==> config.mk <==
export PLATFORM = ihp-sg13g2
export DESIGN_NAME = scene_sequencer
export DESIGN_NICKNAME = d
export VERILOG_FILES = /design/src/rtl/scene_sequencer.sv
export SDC_FILE = /design/constraint.sdc
export NUM_CORES = 1
export LEC_CHECK = 0
export ABC_CLOCK_PERIOD_IN_PS = 1500
export BUFFER_PORTS_ARGS = -buffer_cell sg13g2_buf_1
export CORE_MARGIN = 30
export CORE_UTILIZATION = 40
export CTS_CLUSTER_DIAMETER = 100
export DETAILED_ROUTE_END_ITERATION = 8
export GPL_ROUTABILITY_DRIVEN = 0
export SLEW_MARGIN = 30
export SYNTH_ARGS = -nofsm -noshare
export SYNTH_HDL_FRONTEND = slang
export SYNTH_SLANG_ARGS = --single-unit
==> constraint.sdc <==
create_clock -name clk -period 1.5 [get_ports clk]
set_input_delay 0.225 -clock clk [delete_from_list [all_inputs] [get_ports clk]]
set_output_delay 0.225 -clock clk [all_outputs]
set_load 0.02 [all_outputs]
==> src/rtl/scene_sequencer.sv <==
// Frame-rate scene controller: sequences background modes with black gaps,
// honours pause/skip, and drives the scroll counter and bouncing sprite origin.
module scene_sequencer #(
   parameter int SCENE_FRAMES = 120,
   parameter int GAP_FRAMES   = 8,
   parameter int NUM_SCENES   = 11,
   parameter int H_LIMIT      = 640,
   parameter int V_LIMIT      = 480,
   parameter int SPRITE_W     = 32,
   parameter int SPRITE_H     = 32
) (
   input  logic       clk,
   input  logic       rst_n,
   input  logic       vsync,
   input  logic       pause,
   input  logic       skip,
   output logic [7:0] background_state,
   output logic [5:0] solid_color,
   output logic       blank,
   output logic [9:0] moving_counter,
   output logic [9:0] sprite_x,
   output logic [9:0] sprite_y,
   output logic       frame_tick,
   output logic       scene_change
);

   localparam logic [0:0]  ST_SHOW    = 1'b0;
   localparam logic [0:0]  ST_GAP     = 1'b1;
   localparam logic [15:0] SHOW_LAST  = 16'(SCENE_FRAMES - 1);
   localparam logic [15:0] GAP_LAST   = 16'(GAP_FRAMES - 1);
   localparam logic [7:0]  LAST_SCENE = 8'(NUM_SCENES - 1);
   localparam logic [10:0] X_MAX      = 11'(H_LIMIT - SPRITE_W);
   localparam logic [10:0] Y_MAX      = 11'(V_LIMIT - SPRITE_H);

   logic        vsync_d_q;
   logic        tick_q;
   logic [0:0]  state_q,  state_d;
   logic [15:0] dwell_q,  dwell_d;
   logic        skip_q,   skip_d;
   logic [7:0]  scene_q,  scene_d;
   logic [5:0]  color_q,  color_d;
   logic [9:0]  moving_q, moving_d;
   logic [9:0]  x_q,      x_d;
   logic [9:0]  y_q,      y_d;
   logic        dir_x_q,  dir_x_d;
   logic        dir_y_q,  dir_y_d;
   logic        change_q, change_d;
   logic [10:0] bounce_x;
   logic [10:0] bounce_y;
   logic        skip_now;
   logic        move_en;

   // Returns {dir_neg_next, pos_next}; the limit value is emitted once and the
   // direction flips on that same step, so the turn-around reads 607, 608, 607.
   function automatic logic [10:0] bounce(input logic [9:0] pos,
                                          input logic dir_neg,
                                          input logic [10:0] lim);
      logic [10:0] up;
      logic [10:0] res;
      up = {1'b0, pos} + 11'd1;
      if (!dir_neg) begin
         if (up >= lim) res = {1'b1, lim[9:0]};
         else           res = {1'b0, up[9:0]};
      end else begin
         if (pos <= 10'd1) res = {1'b0, 10'd0};
         else              res = {1'b1, pos - 10'd1};
      end
      return res;
   endfunction

   assign bounce_x = bounce(x_q, dir_x_q, X_MAX);
   assign bounce_y = bounce(y_q, dir_y_q, Y_MAX);
   assign skip_now = skip_q | skip;
   assign move_en  = tick_q & ~pause & (state_q == ST_SHOW);

   always_comb begin
      state_d  = state_q;
      dwell_d  = dwell_q;
      skip_d   = skip_now;
      scene_d  = scene_q;
      color_d  = color_q;
      moving_d = moving_q;
      x_d      = x_q;
      y_d      = y_q;
      dir_x_d  = dir_x_q;
      dir_y_d  = dir_y_q;
      change_d = 1'b0;

      if (move_en) begin
         moving_d = moving_q + 10'd1;
         x_d      = bounce_x[9:0];
         dir_x_d  = bounce_x[10];
         y_d      = bounce_y[9:0];
         dir_y_d  = bounce_y[10];
      end

      // Any pending skip forces a transition on this tick, so the latch always empties here.
      if (tick_q) begin
         skip_d = 1'b0;
         case (state_q)
            ST_SHOW: begin
               if (skip_now || (!pause && dwell_q == SHOW_LAST)) begin
                  state_d = ST_GAP;
                  dwell_d = 16'd0;
               end else if (!pause) begin
                  dwell_d = dwell_q + 16'd1;
               end
            end
            default: begin
               if (skip_now || dwell_q == GAP_LAST) begin
                  state_d  = ST_SHOW;
                  dwell_d  = 16'd0;
                  change_d = 1'b1;
                  if (scene_q == LAST_SCENE) begin
                     scene_d = 8'd0;
                     color_d = {color_q[3:0], color_q[5:4]};
                  end else begin
                     scene_d = scene_q + 8'd1;
                  end
               end else begin
                  dwell_d = dwell_q + 16'd1;
               end
            end
         endcase
      end
   end

   always_ff @(posedge clk) begin
      if (!rst_n) begin
         vsync_d_q <= 1'b0;
         tick_q    <= 1'b0;
         state_q   <= ST_SHOW;
         dwell_q   <= 16'd0;
         skip_q    <= 1'b0;
         scene_q   <= 8'd0;
         color_q   <= 6'b110000;
         moving_q  <= 10'd0;
         x_q       <= 10'd0;
         y_q       <= 10'd0;
         dir_x_q   <= 1'b0;
         dir_y_q   <= 1'b0;
         change_q  <= 1'b0;
      end else begin
         vsync_d_q <= vsync;
         tick_q    <= vsync & ~vsync_d_q;
         state_q   <= state_d;
         dwell_q   <= dwell_d;
         skip_q    <= skip_d;
         scene_q   <= scene_d;
         color_q   <= color_d;
         moving_q  <= moving_d;
         x_q       <= x_d;
         y_q       <= y_d;
         dir_x_q   <= dir_x_d;
         dir_y_q   <= dir_y_d;
         change_q  <= change_d;
      end
   end

   assign background_state = scene_q;
   assign solid_color      = color_q;
   assign blank            = (state_q == ST_GAP);
   assign moving_counter   = moving_q;
   assign sprite_x         = x_q;
   assign sprite_y         = y_q;
   assign frame_tick       = tick_q;
   assign scene_change     = change_q;

endmodule
==> out/qor.yml, run 1 <==
antenna_found_initial: 0
start_util_pct: 40.6
grt_max_degree: 17
dieArea_sq_mm: 0.0405
synthToLayoutAreaGrowth_pct: 18.7
irDropWorstVdd_uv: 10800
grt_pass1_vias: 4037
die_h_um: 201
pre_cts_ws_ps: 137
globalRoute.totalOverflow: 0
seq_area_sq_mm: 0.00328
internal_power_mw: 4.18
rows: 37
post_cts_resized: 0
yosys_warnings: 1
vias: 4078
crit_chain: "and3_1 -> and4_1 -> a21oi_1 -> o21ai_1 -> buf_1 -> nor2_1"
cpPeakStageDelay_ps: 250
critPathRequiredTime_ps: 1670
fin_worst_skew_ps: 8.17
cap_violations: 0
grt_first_pass_wirelength_um: 25600
die_w_um: 201
pwr-share-clk_pct: 44.9
grt.total_usage_pct: 5.54
nFillCells: 1222
synth_cells: 530
htreeDepth: 4
worstMarginPinSlew_ps: 387
hp-class: "in -> reg"
core-area_sq_mm: 0.0197
finalPower_mw: 5.08
tap-cell-count: 0
powerDensity_mw_per_mm2: 536
postCtsSetupBuffers: 0
path_clk_slew_ps: 30
dpl.hpwl_um: 12800
cp_max_fo: 7
vias_per_cell: 6.02
netSwitchingPower_mw: 0.901
slew_viol_final: 0
layout.nets: 671
switching_share_pct: 17.7
cts_tree: "built"
final_util_pct: 48.2
drc: 0
ys_seq_elements: 67
cp.arrival_ps: 1540
crit_path_start_kind: "flip-flop"
drive_gt1_share_pct: 5.47
fin_crit_sh_pct: 91.1
stdcell_count: 677
period_needed_ps: 1370
portBuffers: 51
cts.sinks: 67
postLayoutCellArea_sq_mm: 0.00949
rsz0062_at_grt: "false"
pwr-share-seq_pct: 48.9
ys_seq_area_share_pct: 41.1
clock_latency_ps: 290
finalWorstSetupSlack_ps: 133
io_pins: 52
leakagePower_nw: 672
setup_tns_ps: 0
dp.cells: 647
setup_viol: 0
drtIter0Drc: 237
synth_cell_type_count: 34
timing_hold_violations_final: 0
placed_cell_area_sq_mm: 0.00867
violations: "max-fanout violations"
path_buf_inv: 1
critPathKind: "reg -> reg"
crit_family: "simple AND/OR/NAND/NOR gates"
cts-root-buf: "buf_8"
synth_area_sq_mm: 0.00799
power_frac_comb_pct: 6.2
cts_max_path_buffers: 2
diodes: 0
cp_slowest_cell: "and4_1"
clock.fmax_ghz: 0.732
fanout_violations: 1
routed_wl_um: 16200
drtAntennaViolNets: 0
whs_ps: 89.0
cp-end-kind: "flip-flop"
avgSynthCellArea_sq_um: 15.1
cts_hold_buf: 0
drt-wirelength-per-cell_um: 23.9
multi_input_area_sq_mm: 0.00405
outcome: "complete, but fails checks"
relSlewSlack_pct: 84.6
dr.pass1.iters: 4
cts_inserted_buffers: 17
metal layers:
metal   global-route usage [%]  wire [um]  vias to the layer above
Metal1                       -          -                     2135
Metal4                       0        566                        2
Metal3                    8.77       7170                      128
Metal5                       0          9                        -
Metal2                    13.9       8440                     1813
synthesized netlist by cell type, drive strengths merged:
cell type,number,area [sq um]
dfrbpq,67,3280
nor2,55,406
buf,48,533
o21ai,41,372
a21oi,35,345
nand2,31,225
nor3,29,278
and2,24,218
nand4,24,261
inv,22,122
nand3,19,172
xor2,18,261
nor4,17,240
mux2,14,254
a221oi,12,174
nor2b,12,109
a22oi,9,97.6
nand2b,9,81.6
a21o,8,102
and3,8,102
and4,8,116
xnor2,6,87.1
or2,5,45.4
or3,5,63.5
nand3b,3,38.1
tiehi,1,7.26
layout make-up:
type                            count  share of cell area (%)
Clock inverter                     13                   0.746
Multi-Input combinational cell    392                    42.7
Timing Repair Buffer               99                    7.67
Tie cell                           67                    5.13
Sequential cell                    67                    34.6
Inverter                           22                    1.28
Clock buffer                       17                    7.90
power groups by stage:
stage / clock, mW / combinational, mW / sequential, mW
2_1_floorplan: 0 / 0.242 / 2.50
3_3_place_gp: 0 / 0.302 / 2.50
3_5_place_dp: 0 / 0.308 / 2.50
4_1_cts: 2.32 / 0.311 / 2.48
5_1_grt: 2.40 / 0.352 / 2.49
6_report: 2.28 / 0.315 / 2.48
path summary, 6_finish.rpt:
check                                 from     endpoint  slack [ps]  cells after the start
worst max-delay path            dwell_q[0]  dwell_q[12]         130                      6
worst min register to register   vsync_d_q   frame_tick         230                      1
worst max register to register  dwell_q[0]  dwell_q[12]         130                      6
worst min-delay path                 vsync    vsync_d_q          90                      2
cell usage in the layout (no fill, tap or decap), types with 18 or more instances in the layout:
cell / instances
tiehi: 67
a21oi_1: 30
nor3_1: 27
nand3_1: 19
nand2_1: 31
xor2_1: 18
inv_1: 34
o21ai_1: 41
buf_1: 94
nor2_1: 53
nand4_1: 24
dfrbpq_1: 67
and2_1: 24
cell families (layout without fill, tap and decap cells):
family | Yosys count | in the layout | share of synthesized area, %
simple gates | 249 | 249 | 29.5
compound gates | 105 | 105 | 13.6
buf+inv | 70 | 151 | 8.20
flops | 67 | 67 | 41.1
xor+xnor | 24 | 24 | 4.36
mux | 14 | 14 | 3.18
other cells | 1 | 67 | 0.0908
flip-flops by register name, summed over array words and instances (netlist names), 6 cells and up:
register          count
dwell_q              16
solid_color           6
sprite_x             10
background_state      8
moving_counter       10
sprite_y             10
Power figures use the tool's default switching activity.
==> run 2, diff against run 1 <==
Settings changed: CORE_ASPECT_RATIO set to 0.6.
==> run 2 against run 1 <==
Effect of this change: the flow still finishes with violations (max-fanout violations); hold slack got worse by 8.4 ps; first-iteration DRC count rose by 9.3%; sequential cell count did not move; count of clock-buffer cells in the layout did not move; non-clock buffer count rose by 2; fmax rose by 1.1%; routed wire length rose by 5.7%; critical path depth fell by 1; via count rose by 0.96%; critical path type unchanged.
==> out/qor.yml, run 2 (same netlist as run 1, synthesis figures left out) <==
drt-wirelength-per-cell_um: 25.2
slew_viol_final: 0
leakagePower_nw: 653
clock.fmax_ghz: 0.740
drtAntennaViolNets: 0
drtIter0Drc: 259
powerDensity_mw_per_mm2: 538
start_util_pct: 41.5
grt_max_degree: 17
layout.nets: 673
synthToLayoutAreaGrowth_pct: 18.8
outcome: "complete, but fails checks"
globalRoute.totalOverflow: 0
cap_violations: 0
grt.total_usage_pct: 5.67
drive_gt1_share_pct: 5.01
cp_max_fo: 7
setup_viol: 0
portBuffers: 51
violations: "max-fanout violations"
worstMarginPinSlew_ps: 389
grt_pass1_vias: 4256
cts_tree: "built"
dieArea_sq_mm: 0.0411
crit_path_start_kind: "flip-flop"
drc: 0
hp-class: "in -> reg"
placed_cell_area_sq_mm: 0.00867
io_pins: 52
core-area_sq_mm: 0.0193
fin_crit_sh_pct: 90.1
crit_chain: "nor4_1 -> nand3_1 -> o21ai_1 -> a22oi_1 -> a221oi_1"
dr.pass1.iters: 5
htreeDepth: 4
finalPower_mw: 5.11
irDropWorstVdd_uv: 11500
fin_worst_skew_ps: 5.71
fanout_violations: 1
die_h_um: 169
antenna_found_initial: 0
routed_wl_um: 17100
cpPeakStageDelay_ps: 300
cp.arrival_ps: 1510
vias_per_cell: 6.06
critPathRequiredTime_ps: 1650
diodes: 0
cts_max_path_buffers: 2
final_common_cell: "buf_1"
die_w_um: 242
top_register: "dwell_q"
largest_reg_flops: 16
cp-end-kind: "flip-flop"
tap-cell-count: 0
rows: 28
critPathKind: "reg -> reg"
mostFrequentLayoutCells: "99 x buf_1, 67 x dfrbpq_1, 67 x tiehi, 53 x nor2_1, 41 x o21ai_1"
cts_inserted_buffers: 17
grt_first_pass_wirelength_um: 27100
setup_tns_ps: 0
period_needed_ps: 1350
cts.sinks: 67
final_util_pct: 49.3
cts_hold_buf: 0
relSlewSlack_pct: 84.5
dpl.hpwl_um: 13400
cp_slowest_cell: "nor4_1"
clock_latency_ps: 300
path_clk_slew_ps: 30
timing_hold_violations_final: 0
vias: 4117
r2r_slack_ps: 150
postLayoutCellArea_sq_mm: 0.00949
cts-root-buf: "buf_8"
hold_depth: 2
rsz0062_at_grt: "false"
reg2regPathDepth: 5
[run 2: where the power goes]
group          internal [mW]  switching (mW)  total (mW)
logic                  0.106           0.214       0.320
registers               2.45          0.0353        2.49
clock network           1.62           0.685        2.31
[run 2: cell type report]
cell class,count,area [sq um]
Timing Repair Buffer,101,737
Fill cell,1146,9760
Clock inverter,13,70.8
Multi-Input combinational cell,392,4050
Tie cell,67,486
Clock buffer,17,749
Sequential cell,67,3280
Inverter,22,122
[run 2: timing repair]
item,4_1_cts,5_1_grt
setup endpoints to repair,0,2
setup buffers,0,1
gates resized for setup,0,0
[run 2: final timing paths]
| path | from | to |
|---|---|---|
| worst max-delay path | sprite_y[3] | sprite_y[7] |
| worst min-delay path | vsync | vsync_d_q |
| worst max register to register | sprite_y[3] | sprite_y[7] |
| worst min register to register | vsync_d_q | frame_tick |
[run 2: stage by stage]
stage	setup slack, ps	hold WS, ps	cells
5_1_grt	6.08	54.9	679
3_5_place_dp	147	227	648
2_1_floorplan	251	214	596
6_report	148	80.5	679
3_3_place_gp	210	223	648
4_1_cts	133	55.0	678
[run 2: worst max-delay path: cells and delay by family (launching register included)]
family / cells / cell delay (ps)
flip-flops: 1 / 240
AO/OA/AOI/OAI: 3 / 390
AND/OR/NAND/NOR: 2 / 590
[run 2: metal layers]
| layer | up-vias | GRT usage, % | share of wire (%) | wire (um) |
|---|---|---|---|---|
| Metal3 | 95 | 10.6 | 52 | 8930 |
| Metal2 | 1882 | 12.0 | 45 | 7630 |
| Metal1 | 2131 | - | - | - |
| Metal5 | - | 0.118 | 0.59 | 101 |
| Metal4 | 9 | 0.0531 | 2.6 | 448 |
==> run 3, diff against run 2 <==
==> constraint.sdc (replaced) <==
create_clock -name clk -period 1.5 [get_ports clk]
set_input_delay 0.3 -clock clk [delete_from_list [all_inputs] [get_ports clk]]
set_output_delay 0.3 -clock clk [all_outputs]
set_load 0.02 [all_outputs]
==> run 3 against run 2 <==
Effect of this change: the flow still finishes with violations (max-fanout violations); fmax is 0.70% lower; setup slack got worse by 9.5 ps; final cell count rose by 0.44%; via count up 0.56%.
==> out/qor.yml, run 3 (same netlist as run 1, synthesis figures left out) <==
cts_tree: "built"
routed_wl_um: 17000
worstMarginPinSlew_ps: 375
diodes: 0
drt-wirelength-per-cell_um: 24.9
critPathKind: "reg -> reg"
cts_inserted_buffers: 17
portBuffers: 51
grt_max_degree: 17
drtAntennaViolNets: 0
drtIter0Drc: 249
slew_viol_final: 0
placed_cell_area_sq_mm: 0.00870
fin_worst_skew_ps: 5.06
fanout_violations: 1
violations: "max-fanout violations"
post_cts_resized: 0
crit_path_start_kind: "flip-flop"
setup_viol: 0
outcome: "complete, but fails checks"
vias: 4140
path_clk_slew_ps: 30
synthToLayoutAreaGrowth_pct: 19.1
clock_latency_ps: 300
final_util_pct: 49.5
irDropWorstVdd_uv: 5290
fin_crit_sh_pct: 90.8
rsz0062_at_grt: "false"
drc: 0
layout.nets: 676
vias_per_cell: 6.07
drive_gt1_share_pct: 5.43
cap_violations: 0
leakagePower_nw: 656
top_register: "dwell_q"
relSlewSlack_pct: 85.0
cp-end-kind: "flip-flop"
mostFrequentLayoutCells: "100 x buf_1, 67 x dfrbpq_1, 67 x tiehi, 53 x nor2_1, 41 x o21ai_1"
antenna_found_initial: 0
cts-root-buf: "buf_8"
grt_first_pass_wirelength_um: 26500
largest_reg_flops: 16
clock.fmax_ghz: 0.734
dieArea_sq_mm: 0.0411
critPathRequiredTime_ps: 1670
postCtsSetupBuffers: 0
period_needed_ps: 1360
cts_hold_buf: 0
setup_tns_ps: 0
cp_max_fo: 6
rows: 28
grt.total_usage_pct: 5.56
dpl.hpwl_um: 13500
start_util_pct: 41.5
dr.pass1.iters: 5
postLayoutCellArea_sq_mm: 0.00952
grt_pass1_vias: 4179
die_h_um: 169
final_common_cell: "buf_1"
cp.arrival_ps: 1530
tap-cell-count: 0
dp.cells: 652
hp-class: "in -> reg"
core-area_sq_mm: 0.0193
die_w_um: 242
timing_hold_violations_final: 0
globalRoute.totalOverflow: 0
stdcell_count: 682
cts.sinks: 67
cts_max_path_buffers: 2
nFillCells: 1141
powerDensity_mw_per_mm2: 536
r2r_slack_ps: 140
htreeDepth: 4
io_pins: 52
-- run 3: cell types whose count changed in the layout (fill, tap and decap cells not counted), sizes merged --
cell | before | now
buf | 118 | 121
-- run 3: per-layer routing --
layer	wire length [um]	GRT usage, %	vias to the layer above
Metal1	-	-	2149
Metal3	8840	10.6	129
Metal4	481	0.128	2
Metal5	10	0	-
Metal2	7650	11.6	1860
-- run 3: path summary, 6_finish.rpt --
check / endpoint / cells after the start / start
setup / recovery: dwell_q[9] / 6 / dwell_q[9]
hold / removal: vsync_d_q / 2 / vsync
setup reg to reg: dwell_q[9] / 6 / dwell_q[9]
hold reg to reg: frame_tick / 1 / vsync_d_q
-- run 3: per-stage QoR --
stage                     total power [mW]  hold WS [ps]  worst slack [ps]
after floorplan                       2.74           214               251
after global placement                2.81           223               138
after detailed placement              2.82           224               111
after CTS                             5.14           139               106
after global routing                  5.26           134              18.3
final                                 5.10           163               138
-- run 3: layout make-up --
cell class	instances	area, sq um	area share, %
timing repair buffer	104	762	8.00
multi-input combinational	392	4050	42.5
tie	67	486	5.11
clock inverter	13	70.8	0.743
sequential	67	3280	34.5
clock buffer	17	749	7.87
inverter	22	122	1.28
-- run 3: critical path, stage by stage (launching register included) --
cell and delay (ps):
dfrbpq_1 220, nor4_2 190, and4_2 270, a21oi_1 150, o21ai_1 170, buf_1 170
a21oi_1 60
-- run 3: power by group --
part	internal (mW)	switching (mW)
combinational	0.109	0.212
clock	1.62	0.677
sequential	2.45	0.0350
